===== config.mk =====
export PLATFORM = asap7
export DESIGN_NAME = wishbone_master
export DESIGN_NICKNAME = d
export VERILOG_FILES = /design/src/rtl/wishbone_master.sv
export SDC_FILE = /design/constraint.sdc
export NUM_CORES = 1
export LEC_CHECK = 0
export BUFFER_PORTS_ARGS = -buffer_cell BUFx2_ASAP7_75t_R
export CELL_PAD_IN_SITES_DETAIL_PLACEMENT = 1
export CELL_PAD_IN_SITES_GLOBAL_PLACEMENT = 2
export CORE_MARGIN = 0.75
export CORE_UTILIZATION = 34
export CORNER = BC
export CTS_CLUSTER_DIAMETER = 5
export DETAILED_ROUTE_END_ITERATION = 10
export PLACE_DENSITY = 0.79
export REMOVE_ABC_BUFFERS = 1
export SLEW_MARGIN = 0
export SYNTH_ARGS = -nofsm -noshare
export SYNTH_HDL_FRONTEND = slang
export SYNTH_SLANG_ARGS = --single-unit
export TNS_END_PERCENT = 50

===== constraint.sdc =====
# times in ps, capacitances in fF
create_clock -name CLK_I -period 250 [get_ports CLK_I]
set_clock_uncertainty 15 [all_clocks]
set_input_delay 37.5 -clock CLK_I [delete_from_list [all_inputs] [get_ports CLK_I]]
set_output_delay 37.5 -clock CLK_I [all_outputs]
set_load 5 [all_outputs]

===== src/rtl/wishbone_master.sv =====
// rtl/wishbone_master.sv - Wishbone classic single-cycle bus initiator
// Converts CPU load/store requests into sized, lane-selected Wishbone cycles.
module wishbone_master #(
    parameter int unsigned TIMEOUT = 16
) (
    input  logic        CLK_I,
    input  logic        RST_I,
    input  logic        REQ_VALID_I,
    output logic        REQ_READY_O,
    input  logic        REQ_WE_I,
    input  logic [1:0]  REQ_SIZE_I,
    input  logic [31:0] REQ_ADR_I,
    input  logic [31:0] REQ_DAT_I,
    output logic        RSP_VALID_O,
    output logic [31:0] RSP_DAT_O,
    output logic        RSP_ERR_O,
    output logic        CYC_O,
    output logic        STB_O,
    output logic        WE_O,
    output logic [31:0] ADR_O,
    output logic [31:0] DAT_O,
    output logic [3:0]  SEL_O,
    input  logic [31:0] DAT_I,
    input  logic        ACK_I,
    input  logic        ERR_I
);

    localparam logic [15:0] TMAX = 16'(TIMEOUT - 1);

    typedef enum logic [1:0] {IDLE, BUS, RESP} state_t;

    state_t      state, state_nxt;
    logic        we_q;
    logic [1:0]  size_q;
    logic [1:0]  off_q;
    logic [29:0] wadr_q;
    logic [31:0] wdat_q;
    logic [3:0]  sel_q;
    logic [15:0] cnt_q;
    logic [31:0] rdat_q;
    logic        err_q;

    logic        req_legal;
    logic [3:0]  req_sel;
    logic [31:0] req_dat;
    logic [31:0] rd_shift;
    logic [31:0] rd_data;
    logic        in_bus;
    logic        in_resp;

    always_comb begin
        req_legal = 1'b0;
        req_sel   = 4'b1111;
        req_dat   = REQ_DAT_I;
        case (REQ_SIZE_I)
            2'b00: begin
                req_legal = 1'b1;
                req_sel   = 4'b0001 << REQ_ADR_I[1:0];
                req_dat   = {4{REQ_DAT_I[7:0]}};
            end
            2'b01: begin
                req_legal = ~REQ_ADR_I[0];
                req_sel   = 4'b0011 << REQ_ADR_I[1:0];
                req_dat   = {2{REQ_DAT_I[15:0]}};
            end
            2'b10: req_legal = (REQ_ADR_I[1:0] == 2'b00);
            default: req_legal = 1'b0;
        endcase
    end

    // Load data is right-aligned from the addressed lane and zero-extended to size.
    always_comb begin
        rd_shift = DAT_I >> {off_q, 3'b000};
        case (size_q)
            2'b00:   rd_data = {24'b0, rd_shift[7:0]};
            2'b01:   rd_data = {16'b0, rd_shift[15:0]};
            default: rd_data = rd_shift;
        endcase
    end

    always_ff @(posedge CLK_I or negedge RST_I) begin
        if (!RST_I) begin
            state <= IDLE;
        end else begin
            state <= state_nxt;
        end
    end

    always_comb begin
        state_nxt = state;
        case (state)
            IDLE: if (REQ_VALID_I) state_nxt = req_legal ? BUS : RESP;
            BUS:  if (ERR_I || ACK_I || cnt_q == TMAX) state_nxt = RESP;
            RESP: state_nxt = IDLE;
            default: state_nxt = IDLE;
        endcase
    end

    always_ff @(posedge CLK_I or negedge RST_I) begin
        if (!RST_I) begin
            we_q   <= 1'b0;
            size_q <= 2'b00;
            off_q  <= 2'b00;
            wadr_q <= 30'b0;
            wdat_q <= 32'b0;
            sel_q  <= 4'b0;
            cnt_q  <= 16'b0;
            rdat_q <= 32'b0;
            err_q  <= 1'b0;
        end else begin
            case (state)
                IDLE: if (REQ_VALID_I) begin
                    we_q   <= REQ_WE_I;
                    size_q <= REQ_SIZE_I;
                    off_q  <= REQ_ADR_I[1:0];
                    wadr_q <= REQ_ADR_I[31:2];
                    wdat_q <= req_dat;
                    sel_q  <= req_sel;
                    cnt_q  <= 16'b0;
                    rdat_q <= 32'b0;
                    err_q  <= ~req_legal;
                end
                BUS: begin
                    cnt_q <= cnt_q + 16'd1;
                    if (ERR_I) begin
                        err_q <= 1'b1;
                    end else if (ACK_I) begin
                        if (!we_q) rdat_q <= rd_data;
                    end else if (cnt_q == TMAX) begin
                        err_q <= 1'b1;
                    end
                end
                default: ;
            endcase
        end
    end

    // Bus and response outputs are gated by state so they read zero when inactive.
    assign in_bus      = (state == BUS);
    assign in_resp     = (state == RESP);
    assign REQ_READY_O = (state == IDLE) && RST_I;
    assign CYC_O       = in_bus;
    assign STB_O       = in_bus;
    assign WE_O        = in_bus & we_q;
    assign ADR_O       = in_bus ? {wadr_q, 2'b00} : 32'b0;
    assign DAT_O       = in_bus ? wdat_q : 32'b0;
    assign SEL_O       = in_bus ? sel_q : 4'b0;
    assign RSP_VALID_O = in_resp;
    assign RSP_DAT_O   = in_resp ? rdat_q : 32'b0;
    assign RSP_ERR_O   = in_resp & err_q;

endmodule

===== asap7_excerpts/config.mk =====
# Excerpt of asap7/config.mk
# A value set with ?= is a default, which the design's own settings replace.
export DONT_USE_CELLS          = *x1p*_ASAP7* *xp*_ASAP7*
export DONT_USE_CELLS          += SDF* ICG*
export MIN_ROUTING_LAYER       ?= M2
export MIN_CLK_ROUTING_LAYER   ?= M4
export MAX_ROUTING_LAYER       ?= M7

===== asap7_excerpts/tech.lef =====
# Excerpt of asap7/lef/asap7_tech_1x_201209.lef
LAYER M1
  TYPE ROUTING ;
  DIRECTION VERTICAL ;
  PITCH 0.036 ;
  WIDTH 0.018 ;
END M1
LAYER M2
  TYPE ROUTING ;
  DIRECTION HORIZONTAL ;
  WIDTH 0.018 ;
  PITCH 0.045 0.036 ;
END M2
LAYER M3
  TYPE ROUTING ;
  DIRECTION VERTICAL ;
  PITCH 0.036 ;
  WIDTH 0.018 ;
END M3
LAYER M4
  TYPE ROUTING ;
  DIRECTION HORIZONTAL ;
  PITCH 0.048 ;
  WIDTH 0.024 ;
END M4
LAYER M5
  TYPE ROUTING ;
  DIRECTION VERTICAL ;
  PITCH 0.048 ;
  WIDTH 0.024 ;
END M5
LAYER M6
  TYPE ROUTING ;
  DIRECTION HORIZONTAL ;
  PITCH 0.064 ;
  WIDTH 0.032 ;
END M6
LAYER M7
  TYPE ROUTING ;
  DIRECTION VERTICAL ;
  PITCH 0.064 ;
  WIDTH 0.032 ;
  TYPE ROUTING ;
  DIRECTION VERTICAL ;
END M7
# Excerpt of asap7/lef/asap7sc7p5t_28_R_1x_220121a.lef
SITE asap7sc7p5t
  CLASS CORE ;
  SIZE 0.054 BY 0.270 ;
END asap7sc7p5t

===== asap7_excerpts/setRC.tcl =====
# Excerpt of asap7/setRC.tcl
# Resistance in kohm and capacitance in fF, per um of wire. Final timing uses extracted values instead.
set_layer_rc -layer M2 -resistance 4.62311E-02 -capacitance 1.84542E-01
set_layer_rc -layer M3 -resistance 3.63251E-02 -capacitance 1.53955E-01
set_layer_rc -layer M4 -resistance 2.03083E-02 -capacitance 1.89434E-01
set_layer_rc -layer M5 -resistance 1.93005E-02 -capacitance 1.71593E-01
set_layer_rc -layer M6 -resistance 1.18619E-02 -capacitance 1.76146E-01
set_layer_rc -layer M7 -resistance 1.25311E-02 -capacitance 1.47030E-01
set_wire_rc -signal -resistance 3.23151E-02 -capacitance 1.73323E-01
set_wire_rc -clock -resistance 5.13971E-02 -capacitance 1.44549E-01

===== asap7_excerpts/cells.lib =====
/* An excerpt, not the whole library; the values are those that the flow read. Cells: for some kinds
   of gate, the type with the most total area after synthesis of run 1. Some cells of the worst
   setup path after layout of run 1 are included. Some of that path's arcs have their delay table,
   in full. All files have the units and conditions of the first. Other cells, attributes and tables
   are omitted. */
/* asap7/lib/NLDM/asap7sc7p5t_AO_RVT_FF_nldm_211120.lib.gz */
library (asap7sc7p5t_AO_RVT_FF_nldm_211120) {
  delay_model : table_lookup;
  capacitive_load_unit (1,ff);
  leakage_power_unit : "1pW";
  time_unit : "1ps";
  voltage_unit : "1V";
  nom_temperature : 0;
  nom_voltage : 0.77;
  operating_conditions (PVT_0P77V_0C) {
    process : 1;
    temperature : 0;
    voltage : 0.77;
  }
  cell (AO21x1_ASAP7_75t_R) {
    area : 0.08748;
    leakage_power () {
      value : 82.0151;
    }
    pin (Y) {
      direction : output;
      function : "(A1 * A2) + (B)";
      max_capacitance : 46.08;
    }
    pin (A1) {
      direction : input;
      capacitance : 0.620008;
    }
    pin (A2) {
      direction : input;
      capacitance : 0.634173;
    }
    pin (B) {
      direction : input;
      capacitance : 0.634463;
    }
  }
}
/* asap7/lib/NLDM/asap7sc7p5t_INVBUF_RVT_FF_nldm_220122.lib.gz */
library (asap7sc7p5t_INVBUF_RVT_FF_nldm_211120) {
  lu_table_template (delay_template_7x7_x1) {
    variable_1 : input_net_transition;
    variable_2 : total_output_net_capacitance;
  }
  cell (BUFx3_ASAP7_75t_R) {
    area : 0.08748;
    pin (Y) {
      direction : output;
      function : "A";
      max_capacitance : 92.16;
      timing () {
        related_pin : "A";
        timing_sense : positive_unate;
        timing_type : combinational;
        cell_fall (delay_template_7x7_x1) {
          index_1 ("5, 10, 20, 40, 80, 160, 320");
          index_2 ("1.44, 2.88, 5.76, 11.52, 23.04, 46.08, 92.16");
          values ( \
            "12.1753, 13.7857, 16.5021, 21.2998, 30.376, 48.2728, 83.9723", \
            "13.7892, 15.4008, 18.1104, 22.91, 31.9999, 49.9048, 85.5989", \
            "16.8735, 18.4813, 21.196, 26.0084, 35.091, 52.977, 88.6855", \
            "21.4569, 23.1935, 26.0286, 30.9357, 40.0614, 57.9568, 93.6266", \
            "27.9178, 29.7985, 32.795, 37.8172, 47.0131, 64.9496, 100.498", \
            "36.7644, 38.8452, 42.1467, 47.4446, 56.6964, 74.5096, 110.114", \
            "49.6091, 51.953, 55.6697, 61.3955, 71.0156, 88.8578, 124.479" \
          );
        }
      }
    }
    pin (A) {
      direction : input;
      capacitance : 0.693513;
    }
  }
}
/* asap7/lib/NLDM/asap7sc7p5t_SIMPLE_RVT_FF_nldm_211120.lib.gz */
library (asap7sc7p5t_SIMPLE_RVT_FF_nldm_250407) {
  cell (NOR2x1_ASAP7_75t_R) {
    area : 0.08748;
    cell_leakage_power : 45.8729;
    leakage_power () {
      value : 45.8729;
    }
    pin (Y) {
      direction : output;
      function : "(!A * !B)";
      max_capacitance : 46.08;
    }
    pin (A) {
      direction : input;
      capacitance : 1.08944;
    }
    pin (B) {
      direction : input;
      capacitance : 1.10419;
    }
  }
}
/* asap7/lib/NLDM/asap7sc7p5t_SEQ_RVT_FF_nldm_220123.lib */
library (asap7sc7p5t_SEQ_RVT_FF_nldm_220123) {
  lu_table_template (delay_template_7x7) {
    variable_1 : input_net_transition;
    variable_2 : total_output_net_capacitance;
  }
  cell (DFFASRHQNx1_ASAP7_75t_R) {
    area : 0.37908;
    leakage_power () {
      value : 190.671;
    }
    pin (QN) {
      direction : output;
      function : "IQN";
      max_capacitance : 46.08;
      timing () {
        related_pin : "CLK";
        timing_sense : non_unate;
        timing_type : rising_edge;
        cell_fall (delay_template_7x7) {
          index_1 ("5, 10, 20, 40, 80, 160, 320");
          index_2 ("0.72, 1.44, 2.88, 5.76, 11.52, 23.04, 46.08");
          values ( \
            "36.5224, 40.4407, 46.7566, 56.3899, 71.9257, 99.6584, 153.253", \
            "38.0546, 41.9779, 48.2945, 57.9249, 73.4601, 101.169, 154.744", \
            "40.8568, 44.7739, 51.0991, 60.73, 76.2625, 103.966, 157.508", \
            "45.0069, 48.9207, 55.2367, 64.8754, 80.4174, 108.155, 161.747", \
            "50.5199, 54.4289, 60.7485, 70.3828, 85.9414, 113.695, 167.257", \
            "57.7569, 61.6462, 67.9493, 77.5765, 93.1119, 120.851, 174.49", \
            "66.8251, 70.6945, 76.9778, 86.5942, 102.135, 129.85, 183.41" \
          );
        }
      }
    }
    pin (CLK) {
      direction : input;
      capacitance : 0.503152;
    }
    pin (D) {
      direction : input;
      capacitance : 0.623429;
    }
    pin (RESETN) {
      direction : input;
      capacitance : 0.802909;
    }
    pin (SETN) {
      direction : input;
      capacitance : 1.16446;
    }
    ff (IQN,IQNN) {
      clear : "!SETN";
      clocked_on : "CLK";
      next_state : "!D";
      preset : "!RESETN";
    }
  }
}

# Word-level counts from Yosys, hierarchy flattened
# Index checks and enable logic that the tools add are counted.
[op_classes] n_div=0 mux=24 multipliers=0 n_eq_ne=13 reduce_logical=13 add_sub_neg=1 magnitude_cmp=0 shift=3 bitwise_logic=4
[ops] op="$mux 32" count=7
[ops] op="$pmux 32 s2" count=3
[ops] op="$pmux 16 s2" count=1
[ops] op="$shr 32x5->32" count=1
[ops] op="$add 16x1->16 const B" count=1
[ops] op="$eq 16x4->1 const B" count=1
[ops] op="$mux 16" count=1
[ops] op="$logic_not 2->1" count=4
[ops] op="$ne 2x2->1 const B" count=4
[ops] op="$pmux 4 s2" count=1
[ops] op="$eq 2x1->1 const B" count=3
[ops] op="$mux 2" count=3
[ops] op="$reduce_and 2->1" count=3
[ops] op="$reduce_and 5->1" count=1
[ops] op="$eq 2x2->1 const B" count=2
[ops] op="$mux 1" count=4
[ops] op="$mux 4" count=1
[ops] op="$pmux 2 s2" count=1
[ops] op="$reduce_and 4->1" count=1
[ops] op="$shl 1x2->4 const A" count=1
[ops] op="$shl 2x2->4 const A" count=1
[ops] op="$ne 3x2->1 const B" count=1
[ops] op="$ne 3x3->1 const B" count=1
[ops] op="$pmux 1 s3" count=1
[ops] op="7 further kinds" count=10
[word_totals] reg_bits=122 latch_bits=0 romBits=0 ramBits=0 out_inout_bits=106 word_cells=68 memories=0 inputBits=104

# Longest topological paths before layout
# Gate-level depths: netlist of run 1.
[depth] word_depth=6 mapped_depth=7 depth_no_buf=6

# Least setup slack after synthesis of run 1
# Ideal clock, no wire load.
[synth_timing] kind="register to register" start="register cnt_q[0]" end="register cnt_q[13]" path_slack_ps=20.5 arrival_time_ps=199.3 path_buffers=0 synth_period_minus_slack_ps=229.5 path_stages_with_launch=6 setup_ps=15.1 t_required_ps=219.9 path_cell_list="DFFASRHQNx1 > OR4x1 > OR4x2 > OR4x1 > OR3x1 > AOI21x1"
[synth_between] elab_chain_cells=2
[synth_lines] item="from (decl)" line="39" rtl="logic [15:0] cnt_q;"
[synth_lines] item="from (signal assigned)" line="124" rtl="cnt_q <= cnt_q + 16'd1;"
[synth_lines] item="$add 16x1->16" line="124"
[synth_lines] item="$pmux 16 s2" line="111" rtl="case (state)"
# No other way between the ends.
# A chain may end at the register's enable or synchronous reset.

# Worst setup path in the final report of run 1
[layout_timing] start="register state[1]" end="output port ADR_O[15]"
[layout_between] elab_chain_cells=2
[layout_lines] item="from (decl)" line="32" rtl="state_t state, state_nxt;"
[layout_lines] item="from (signal assigned)" line="85" rtl="state <= state_nxt;"
[layout_lines] item="$eq 2x1->1" line="139" rtl="assign in_bus = (state == BUS);"
[layout_lines] item="$mux 32" line="145" rtl="assign ADR_O = in_bus ? {wadr_q, 2'b00} : 32'b0;"
[layout_lines] item="to (decl)" line="20" rtl="output logic [31:0] ADR_O,"
# No other way between the ends.

# Cells and area after synthesis of run 1, for the excerpt's cell types
[synth_cells_by_type] cell="DFFASRHQNx1" count=122 total_area_um2=46.248
[synth_cells_by_type] cell="NOR2x1" count=125 total_area_um2=10.935
[synth_cells_by_type] cell="AO21x1" count=83 total_area_um2=7.261
[synth_cells_by_type] cell="BUFx3" count=5 total_area_um2=0.437
[synth_cells_by_type] cell="types not in the excerpt (22)" count=404 total_area_um2=35.444
[synth_cells_by_type] cell="total" count=739 total_area_um2=100.325

# Cell delays on the worst setup path of the routed design of run 1
# Loads are pin plus wire capacitance. Wire resistance can move a delay away from a plain table lookup.
[layout_path_start] kind="register to output" launch_clock_arrival_ps=60.8
[layout_arcs] cell="DFFASRHQNx1" pins="CLK -> QN" edges="rise -> fall" wire_delay_in_ps=0.0 input_transition_ps=12.1 fanout=2 load_cap_fF=2.25 cell_delay_ps=46.0
[layout_arcs] cell="BUFx6f" pins="A -> Y" edges="fall -> fall" wire_delay_in_ps=0.2 input_transition_ps=24.0 fanout=2 load_cap_fF=3.52 cell_delay_ps=17.5
[layout_arcs] cell="NAND2x2" pins="A -> Y" edges="fall -> rise" wire_delay_in_ps=0.7 input_transition_ps=7.4 fanout=3 load_cap_fF=3.94 cell_delay_ps=11.8
[layout_arcs] cell="BUFx6f" pins="A -> Y" edges="rise -> rise" wire_delay_in_ps=0.5 input_transition_ps=17.1 fanout=6 load_cap_fF=11.15 cell_delay_ps=18.2
[layout_arcs] cell="BUFx10" pins="A -> Y" edges="rise -> rise" wire_delay_in_ps=2.0 input_transition_ps=16.7 fanout=9 load_cap_fF=12.21 cell_delay_ps=20.5
[layout_arcs] cell="NOR2x1" pins="B -> Y" edges="rise -> fall" wire_delay_in_ps=0.9 input_transition_ps=13.8 fanout=1 load_cap_fF=1.78 cell_delay_ps=10.7
[layout_arcs] cell="BUFx3" pins="A -> Y" edges="fall -> fall" wire_delay_in_ps=0.4 input_transition_ps=16.9 fanout=1 load_cap_fF=5.24 cell_delay_ps=19.5
[layout_capture] arrival_time_ps=210.3 t_required_ps=197.5 path_slack_ps=-12.8

==> run summary, run 1 <==
Status -> finished, violations left
Failing checks -> setup timing
Pre-CTS setup slack -> 28.6 ps
FMAX -> 3810 MHz
Final nets -> 1395
Setup TNS -> -417 ps
Top-area cell type share of the netlist area -> 46.1%
Share of post-route cells with drive strength above 1 -> 46.8%
Clk sinks -> 122
Vias in the first global route -> 9002
Final Hold Viols -> 0
WP data required -> 198 ps
Overall Power -> 0.00263 W
Worst VDD drop -> 0.00725 V
Ys flop type -> DFFASRHQNx1
Worst-skew pair later-pin latency -> 62 ps
Power share of the sequential group -> 33.1%
Register area share after synthesis -> 46.1%
Antenna Nets Post-Route -> 0
Hold Crit Class -> in2reg
Main combinational cell family by area after synthesis -> simple AND/OR/NAND/NOR gates
Drt wl/cell -> 2.07 µm
DRC Markers -> 0
DP HPWL -> 1840 µm
M3 GRT Util -> 20.2%
Core area -> 291 µm²
CTS tree -> done
Data arrival time of the worst path -> 210 ps
M4 Use GR -> 4.05%
First-pass GRT wire length -> 4620 µm
Cell accounting for the most synthesized area -> DFFASRHQNx1
Switching Fraction -> 37.2%
Die Y -> 18.7 µm
H-tree levels -> 4
CTS Buf Count -> 17
Largest net degree at the start of global routing -> 69
Die width -> 18.7 µm
Number of synthesis warnings -> 1
Simple-Gate Fraction of Synth Area -> 26.1%
Commonest cells in the netlist -> NOR2x1, DFFASRHQNx1, AO21x1, INVx1, BUFx2
Total routed wirelength -> 2960 µm
Synth area leaders -> DFFASRHQNx1, NOR2x1, AO21x1, OA211x2, AND3x1
Compound-Gate Fraction of Synth Area -> 20.3%
Max Cap Violations -> 0
Die area -> 349 µm²
Setup violations, final -> 72
Clk pwr share -> 30.9%
Slew headroom -> 55.7%
Area Overhead vs Synth -> 51.8%
Min Clock Period, post-route -> 263 ps
XOR/XNOR share of the synthesized area -> 0.160%
Fin crit share -> 105%
Lkg Pwr -> 85.0 nW
Cell Rows -> 63
Adder-Cell Fraction of Synth Area -> 0%
Power density over the cells -> 17300 mW/mm²
I/O Buffers -> 207
Clk Tree Root Cell -> BUFx4
Area of the mapped netlist -> 100 µm²
Count of non-filler cells in the finished layout -> 1430
CP Max Fanout -> 9
Int Power -> 0.00165 W
RSZ-0062 raised after global routing -> true
Routability cong. -> 0.537
FF+latch count, synth -> 122
GRT Util Overall -> 10.4%
Placed cell areas -> 123 µm²
Share of flip-flops with an asynchronous set or reset -> 100%
Violation count after the first detailed-route iteration -> 152
Syn Inst Count -> 739
Synth cell types -> 26
Via density per instance -> 6.41
Final setup margin -> -12.8 ps
Startpoint types -> flip-flop
Cell Count Post-Placement -> 1167
Logic pwr share -> 36.0%
DR pass1 iterations -> 3
Ant. Diodes -> 0
Fin area -> 152 µm²
IO Count -> 210
Synthesized area per cell -> 0.136 µm²
Vias -> 9164
Top-count cell post-synth -> NOR2x1
Worst-Margin Slew -> 142 ps
Grt total ovfl -> 0
P_sw -> 0.000978 W
CP endpoint kind -> output port
CTS max path bufs -> 2
Max-slew violation count -> 0
Starting Density -> 34.5%
Clk slew on worst S/H paths -> 12 ps
Setup CP Type -> reg2out
GR Layer Usage M2 -> 24.6%
GRT Max-Usage Layer -> M2
[layout make-up]
class	count	area, µm²
clock inverters	14	1.76
well taps	126	3.67
inverters	70	3.13
clock buffers	18	3.60
fillers	2134	139
flip-flops and latches	122	46.2
multi-input cells	489	48.4
repair buffers	467	40.0
tie cells	124	5.42
[per-layer routing]
metal,up-vias,wire (µm)
M1,3457,-
M2,5044,1170
M3,547,1410
M4,116,300
M5,0,87
M6,0,0
M7,-,0
[through the flow]
| stage | hold WS [ps] | utilization (%) |
|---|---|---|
| 2_1_floorplan | 5.60 | - |
| 3_3_place_gp | 25.3 | 42.4 |
| 3_5_place_dp | 24.9 | 42.4 |
| 4_1_cts | 0.0569 | 51.6 |
| 5_1_grt | 0.292 | 52.3 |
| 6_report | 1.51 | 52.3 |
[power by group through the flow]
stage	Combinational [W]	Clock [W]	Sequential, W
2_1_floorplan	0.000522	0	0.000882
3_3_place_gp	0.000718	0	0.000866
3_5_place_dp	0.000722	0	0.000866
4_1_cts	0.000923	0.000822	0.000864
5_1_grt	0.000990	0.000846	0.000879
6_report	0.000947	0.000813	0.000871
[worst max-delay path, cell delays in order (launching register included)]
cell	delay (ps)
DFFASRHQNx1	46
BUFx6f	18
NAND2x2	12
BUFx6f	18
BUFx10	20
NOR2x1	11
BUFx3	19
[state kept, by name (all words and copies together), names as in the netlist]
signal,flops
err_q,1
cnt_q,16
we_q,1
off_q,2
sel_q,4
wadr_q,30
rdat_q,32
wdat_q,32
size_q,2
state,2
[cells by family after synthesis]
family,count (synthesis)
buf+inv,127
compound gates,195
xor+xnor,1
flops,122
simple gates,292
other cells,2
[path summary, 6_finish.rpt]
path                           start    endpoint  slack [ps]  depth (start not counted)
setup / recovery            state[1]   ADR_O[15]         -13                          6
hold / removal             DAT_I[27]  rdat_q[11]           2                          4
setup reg to reg            state[0]  wadr_q[20]           6                          7
hold reg to reg            rdat_q[4]   rdat_q[4]          25                          1
max in group asynchronous      RST_I  wadr_q[28]         146                          5
min in group asynchronous      RST_I  wadr_q[24]           5                          5
[cell usage in the layout, fill, tap and decap left out, drive strengths merged]
cell       instances
OR4               15
NAND2             47
AOI21             29
OR5                3
OR3               16
AND3              48
XOR2               1
OR2                3
INV               82
AND2              23
CKINVDC            2
TIELO              2
AO22              16
NOR2             125
DFFASRHQN        122
BUF              485
OA21              14
AO21              83
TIEHI            122
OA211             37
AND4              13
OAI21             16
[timing repair]
action / CTS / global route
setup endpoints to repair: 93 / 128
setup buffers: 12 / 0
pin swaps: 3 / 8
hold buffers: 210 / 0
cloned: 7 / 2
resized for setup: 150 / 59
hold endpoints to repair: 144 / 0
Power figures use the tool's default switching activity.
==> inputs of run 2 (changes only) <==
--- a/config.mk
+++ b/config.mk
@@ -5,10 +5,11 @@
 export SDC_FILE = /design/constraint.sdc
 export NUM_CORES = 1
 export LEC_CHECK = 0
+export ABC_CLOCK_PERIOD_IN_PS = 250
 export BUFFER_PORTS_ARGS = -buffer_cell BUFx2_ASAP7_75t_R
 export CELL_PAD_IN_SITES_DETAIL_PLACEMENT = 1
 export CELL_PAD_IN_SITES_GLOBAL_PLACEMENT = 2
-export CORE_MARGIN = 0.75
+export CORE_MARGIN = 1
 export CORE_UTILIZATION = 34
 export CORNER = BC
 export CTS_CLUSTER_DIAMETER = 5
==> run 2 against run 1 <==
Maximum frequency increased by 0.98%. Hold slack better by 0.28 ps. Global-route usage decreased by 0.082 points. Clock power about the same. Non-clock buffer count down 2. Critical path depth stayed put. Sequential share of layout area down 0.88 points. Largest cell class unchanged. Routed wire length up 8.3%. Register-to-register slack got worse by 2 ps. The run still ends with setup timing unresolved. Total power grew 2.8%. Count of clock-buffer cells in the layout stayed put. Critical path type unchanged.
==> run summary, run 2 (synthesized netlist as in run 1, its figures left out) <==
Largest regs -> rdat_q: 32 flops, wdat_q: 32 flops, wadr_q: 30 flops
Final Hold Viols -> 0 (unchanged)
Worst hold margin -> 1.79 ps (+0.276 ps)
Drt wl/cell -> 2.24 µm (+8.4%)
CTS max path bufs -> 2 (unchanged)
Fin crit share -> 104% (-1.0 points)
Min Clock Period, post-route -> 260 ps (-2.55 ps)
Antenna Nets Post-Route -> 0 (unchanged)
CP Max Fanout -> 8 (-1)
CP endpoint kind -> output port
Final Util -> 53.9% (+1.6 points)
H-tree levels -> 4 (unchanged)
Die area -> 368 µm² (+5.4%)
Setup CP Type -> reg2out
Max stage delay on crit path -> 46 ps (about the same)
GRT Util Overall -> 10.4% (-0.082 points)
Crit-path slowest cell -> DFFASRHQNx1
First-pass GRT wire length -> 4830 µm (+4.5%)
Clk Tree Root Cell -> BUFx4
Crit-path cells -> INVx2 > NAND2x2 > BUFx6f > BUFx24 > NOR2x1 > BUFx3
Worst-skew pair later-pin latency -> 62 ps (about the same)
Logic pwr share -> 37.0% (+1.0 points)
DR pass1 iterations -> 4 (+1)
Share of post-route cells with drive strength above 1 -> 49.3% (+2.5 points)
Worst-Margin Slew -> 142 ps (+0.0535 ps)
Startpoint types -> flip-flop
DP HPWL -> 1890 µm (+2.5%)
Area Overhead vs Synth -> 56.3%
Via density per instance -> 6.54 (+2.0%)
Die width -> 19.2 µm (+2.7%)
Clk sinks -> 122 (unchanged)
Core area -> 291 µm² (unchanged)
Most frequent cells in the layout -> BUFx2, DFFASRHQNx1, TIEHIx1
Placed cell areas -> 123 µm² (-0.21%)
Total routed wirelength -> 3210 µm (+8.3%)
CTS tree -> done
Most common cell after layout, fill and taps aside -> BUFx2
Hold Crit Class -> in2reg
Max-slew violation count -> 0 (unchanged)
Starting Density -> 34.5% (unchanged)
RSZ-0062 raised after global routing -> true
Ant. Diodes -> 0 (unchanged)
IO Count -> 210 (unchanged)
P_sw -> 0.00102 W (+4.6%)
Largest net degree at the start of global routing -> 71 (+2.9%)
Violation count after the first detailed-route iteration -> 173 (+14%)
Fin area -> 157 µm² (+3.0%)
Clk pwr share -> 30.1% (-0.8 points)
Failing checks -> setup timing
Final nets -> 1393 (-0.14%)
Final setup margin -> -10.2 ps (+2.55 ps)
Status -> finished, violations left
Power share of the sequential group -> 32.9% (-0.2 points)
Die Y -> 19.2 µm (+2.7%)
Setup violations, final -> 88 (+22%)
Power density over the cells -> 17200 mW/mm² (-0.15%)
WP data required -> 198 ps (about the same)
Worst VDD drop -> 0.00680 V (-6.2%)
DRC Markers -> 0 (unchanged)
Max Cap Violations -> 0 (unchanged)
I/O Buffers -> 207 (unchanged)
Cell Rows -> 63 (unchanged)
Vias in the first global route -> 9015 (+0.14%)
Delay-heaviest family, CP -> buffers and inverters
Slew headroom -> 55.7% (about the same)
Pre-CTS setup slack -> 27.7 ps (-0.899 ps)
Vias -> 9332 (+1.8%)
FMAX -> 3840 MHz (+0.98%)
CTS Buf Count -> 17 (unchanged)
Switching Fraction -> 37.8% (+0.65 points)
Int Power -> 0.00168 W (+1.8%)
Cell Count Post-Placement -> 1162 (-0.43%)
Data arrival time of the worst path -> 208 ps (-3 ps)
Lkg Pwr -> 91.0 nW (+7.1%)
Routability cong. -> 0.543 (+1.1%)
Clk slew on worst S/H paths -> 12 ps (about the same)
Buffers plus inverters on the worst setup path -> 4 (unchanged)
Worst R2R Setup Slack -> 5 ps (-2 ps)
Grt total ovfl -> 0 (unchanged)
Count of non-filler cells in the finished layout -> 1428 (-0.14%)
## run 2: cell count changes in the layout (fill, tap and decap cells not counted), moves of 2 or more
| cell | change |
|---|---|
| BUFx2 | -3 |
| BUFx12f | +2 |
| NOR2x2 | +32 |
| NOR2x1 | -32 |
| BUFx10 | -2 |
| BUFx16f | +2 |
| BUFx6f | +36 |
| BUFx4f | -2 |
| AND3x2 | +2 |
| BUFx3 | -35 |
## run 2: path summary, 6_finish.rpt
kind,start,endpoint,depth (start not counted)
worst max-delay path,state[0],ADR_O[31],6
worst min-delay path,DAT_I[28],rdat_q[12],4
worst max register to register,state[1],wadr_q[21],7
worst min register to register,rdat_q[4],rdat_q[4],1
max in group asynchronous,RST_I,wadr_q[17],4
min in group asynchronous,RST_I,wdat_q[17],4
## run 2: what timing repair did
item | in CTS | in global routing
cloned | 9 | 3
hold buffers | 201 | 6
setup endpoints to repair | 98 | 108
hold endpoints to repair | 164 | 11
resized for setup | 241 | 66
setup buffers | 11 | 4
pin swaps | 20 | 5
## run 2: final cells by class
cell class	count	area [µm²]
Clock buffer	18	3.60
Clock inverter	14	1.75
Fill cell	2085	134
Inverter	70	3.15
Multi-Input combinational cell	489	50.2
Sequential cell	122	46.2
Tap cell	126	3.67
Tie cell	124	5.42
Timing Repair Buffer	465	42.8
## run 2: worst register-to-register path: stages, from the launching register on
cell	delay (ps)
DFFASRHQNx1	48
BUFx3	20
BUFx3	18
AND3x2	29
BUFx6f	26
NOR2x1	50
AO21x1	20
BUFx2	15
## run 2: metal layers
| layer | wire (µm) | vias to the layer above | global-route usage [%] |
|---|---|---|---|
| M7 | 0 | - | 0 |
| M6 | 0 | 0 | 0 |
| M5 | 93 | 0 | 2.41 |
| M4 | 314 | 105 | 3.90 |
| M3 | 1570 | 572 | 21.0 |
| M2 | 1230 | 5202 | 23.4 |
| M1 | - | 3453 | - |
## run 2: power groups by stage
stage	registers (W)	clock network (W)	logic, W
floorplan	0.000882	0	0.000522
global placement	0.000864	0	0.000717
detailed placement	0.000864	0	0.000723
CTS	0.000876	0.000822	0.000950
global route	0.000896	0.000844	0.00104
finish	0.000890	0.000813	0.00100
## run 2: per-stage QoR
stage                     TNS, ps  power (W)
after floorplan            -27118    0.00140
after global placement          0    0.00158
after detailed placement        0    0.00159
after CTS                    -229    0.00265
after global routing        -1099    0.00278
final                        -408    0.00270
==> inputs of run 3 (changes only) <==
--- a/config.mk
+++ b/config.mk
@@ -7,6 +7,7 @@
 export LEC_CHECK = 0
 export ABC_CLOCK_PERIOD_IN_PS = 250
 export BUFFER_PORTS_ARGS = -buffer_cell BUFx2_ASAP7_75t_R
+export CAP_MARGIN = 20
 export CELL_PAD_IN_SITES_DETAIL_PLACEMENT = 1
 export CELL_PAD_IN_SITES_GLOBAL_PLACEMENT = 2
 export CORE_MARGIN = 1
@@ -16,6 +17,7 @@
 export DETAILED_ROUTE_END_ITERATION = 10
 export PLACE_DENSITY = 0.79
 export REMOVE_ABC_BUFFERS = 1
+export SKIP_LAST_GASP = 1
 export SLEW_MARGIN = 0
 export SYNTH_ARGS = -nofsm -noshare
 export SYNTH_HDL_FRONTEND = slang
==> run 3 against run 2 <==
The run still ends with setup timing unresolved. Clock power rose by 0.5%. Flip-flop and latch count did not move. Worst setup slack improved by 0.17 ps. Core utilization fell by 0.45 points. First-iteration DRC count rose by 43%. Critical path depth did not move. Total power fell by 0.47%.
==> run summary, run 3 (synthesized netlist as in run 1, its figures left out) <==
Critical Path Most Common Cell -> BUFx3
Crit-path cells -> BUFx3 > INVx4 > BUFx3 > BUFx6f > AND3x1 > BUFx3
Final setup margin -> -10.0 ps (+0.168 ps)
DR pass1 iterations -> 4 (unchanged)
Via density per instance -> 6.52 (-0.19%)
Status -> finished, violations left
Placed cell areas -> 123 µm² (unchanged)
Share of post-route cells with drive strength above 1 -> 48.7% (-0.58 points)
Worst-skew pair later-pin latency -> 62 ps (about the same)
IO Count -> 210 (unchanged)
Worst-Margin Slew -> 131 ps (-10.9 ps)
Grt total ovfl -> 0 (unchanged)
RSZ-0062 raised after global routing -> true
Total routed wirelength -> 3180 µm (-0.87%)
Clk Tree Root Cell -> BUFx4
Worst R2R Setup Slack -> 2 ps (-3 ps)
Hold Crit Class -> in2reg
Antenna Nets Post-Route -> 0 (unchanged)
Setup violations, final -> 89 (+1.1%)
Final Util -> 53.4% (-0.45 points)
Worst VDD drop -> 0.00675 V (-0.87%)
Routability cong. -> 0.543 (unchanged)
Violation count after the first detailed-route iteration -> 247 (+43%)
Buffers plus inverters on the worst setup path -> 5 (+1)
DP HPWL -> 1890 µm (unchanged)
CP Max Fanout -> 6 (-2)
Die Y -> 19.2 µm (unchanged)
Ant. Diodes -> 0 (unchanged)
Core area -> 291 µm² (unchanged)
Lkg Pwr -> 89.1 nW (-2.2%)
Fin crit share -> 104% (about the same)
Max stage delay on crit path -> 49 ps (+3 ps)
Cell Count Post-Placement -> 1162 (unchanged)
Setup CP Type -> reg2out
CTS Buf Count -> 17 (unchanged)
Largest net degree at the start of global routing -> 71 (unchanged)
Starting Density -> 34.5% (unchanged)
Data arrival time of the worst path -> 208 ps (about the same)
GRT Util Overall -> 10.3% (-0.11 points)
Largest regs -> rdat_q: 32 flops, wdat_q: 32 flops, wadr_q: 30 flops
Fin area -> 155 µm² (-0.84%)
Power density over the cells -> 17300 mW/mm² (+0.37%)
First-pass GRT wire length -> 4770 µm (-1.4%)
Min Clock Period, post-route -> 260 ps (-0.168 ps)
Crit-path slowest cell -> DFFASRHQNx1
Final Hold Viols -> 0 (unchanged)
Failing checks -> setup timing
Setup TNS -> -484 ps (-75.8 ps)
I/O Buffers -> 207 (unchanged)
CP endpoint kind -> output port
WP data required -> 198 ps (about the same)
Max-slew violation count -> 0 (unchanged)
Clk slew on worst S/H paths -> 12 ps (about the same)
Startpoint types -> flip-flop
Count of non-filler cells in the finished layout -> 1429 (+0.070%)
H-tree levels -> 4 (unchanged)
Drt wl/cell -> 2.22 µm (-0.94%)
Most common cell after layout, fill and taps aside -> BUFx2
Final nets -> 1394 (+0.072%)
Area Overhead vs Synth -> 55.0%
Slew headroom -> 59.1% (+3.4 points)
Die area -> 368 µm² (unchanged)
Cell Rows -> 63 (unchanged)
Worst hold margin -> 1.09 ps (-0.700 ps)
Die width -> 19.2 µm (unchanged)
Most frequent cells in the layout -> BUFx2, DFFASRHQNx1, TIEHIx1
CTS max path bufs -> 2 (unchanged)
CTS tree -> done
Delay-heaviest family, CP -> buffers and inverters
FMAX -> 3850 MHz (about the same)
Vias in the first global route -> 8923 (-1.0%)
Clk sinks -> 122 (unchanged)
DRC Markers -> 0 (unchanged)
Vias -> 9321 (-0.12%)
Max Cap Violations -> 0 (unchanged)
[run 3: cell types whose count changed in the layout (fill, tap and decap cells not counted), moves of 4 or more]
cell    delta
BUFx2     +15
NOR2x1     +7
BUFx6f    -16
BUFx3      -4
NOR2x2     -7
BUFx4f     +6
[run 3: area by class of cell]
class	instances	area, µm²
clock buffers	18	3.60
clock inverters	14	1.75
fillers	2111	136
inverters	70	3.15
multi-input cells	489	49.7
flip-flops and latches	122	46.2
well taps	126	3.67
tie cells	124	5.42
repair buffers	466	41.9
[run 3: where the power goes]
| group | internal, W | switching (W) |
|---|---|---|
| sequential | 0.000739 | 0.000147 |
| clock | 0.000443 | 0.000375 |
| combinational | 0.000491 | 0.000498 |
| total | 0.00167 | 0.00102 |
[run 3: tightest hold or removal path: stages]
cell	delay [ps]
BUFx2	11
BUFx2	14
AO22x1	15
AO22x1	13
[run 3: through the flow]
stage | setup slack [ps] | total power [W]
after floorplan | -217 | 0.00140
after global placement | 28.4 | 0.00158
after detailed placement | 27.7 | 0.00159
after CTS | -7.07 | 0.00264
after global routing | -19.1 | 0.00277
final | -10.0 | 0.00269
[run 3: routing by layer]
metal / global-route usage [%] / up-vias / routed length (µm)
M1: - / 3455 / -
M2: 23.1 / 5230 / 1210
M3: 20.9 / 537 / 1580
M4: 3.72 / 99 / 295
M5: 2.41 / 0 / 94
M6: 0 / 0 / 0
M7: 0 / - / 0
[run 3: final timing paths]
check / depth (start not counted) / start / end
max in group asynchronous: 4 / RST_I / cnt_q[13]
hold / removal: 4 / DAT_I[28] / rdat_q[12]
setup / recovery: 6 / state[1] / RSP_DAT_O[24]
setup reg to reg: 8 / state[0] / rdat_q[23]
hold reg to reg: 1 / rdat_q[6] / rdat_q[6]
min in group asynchronous: 4 / RST_I / wdat_q[17]
[run 3: what timing repair did]
| item | CTS | global route |
|---|---|---|
| pin swaps | 4 | 7 |
| hold endpoints to repair | 164 | 30 |
| setup endpoints to repair | 98 | 102 |
| gates cloned | 9 | 4 |
| resized for setup | 186 | 77 |
| hold buffers | 201 | 6 |
| setup buffers | 11 | 4 |
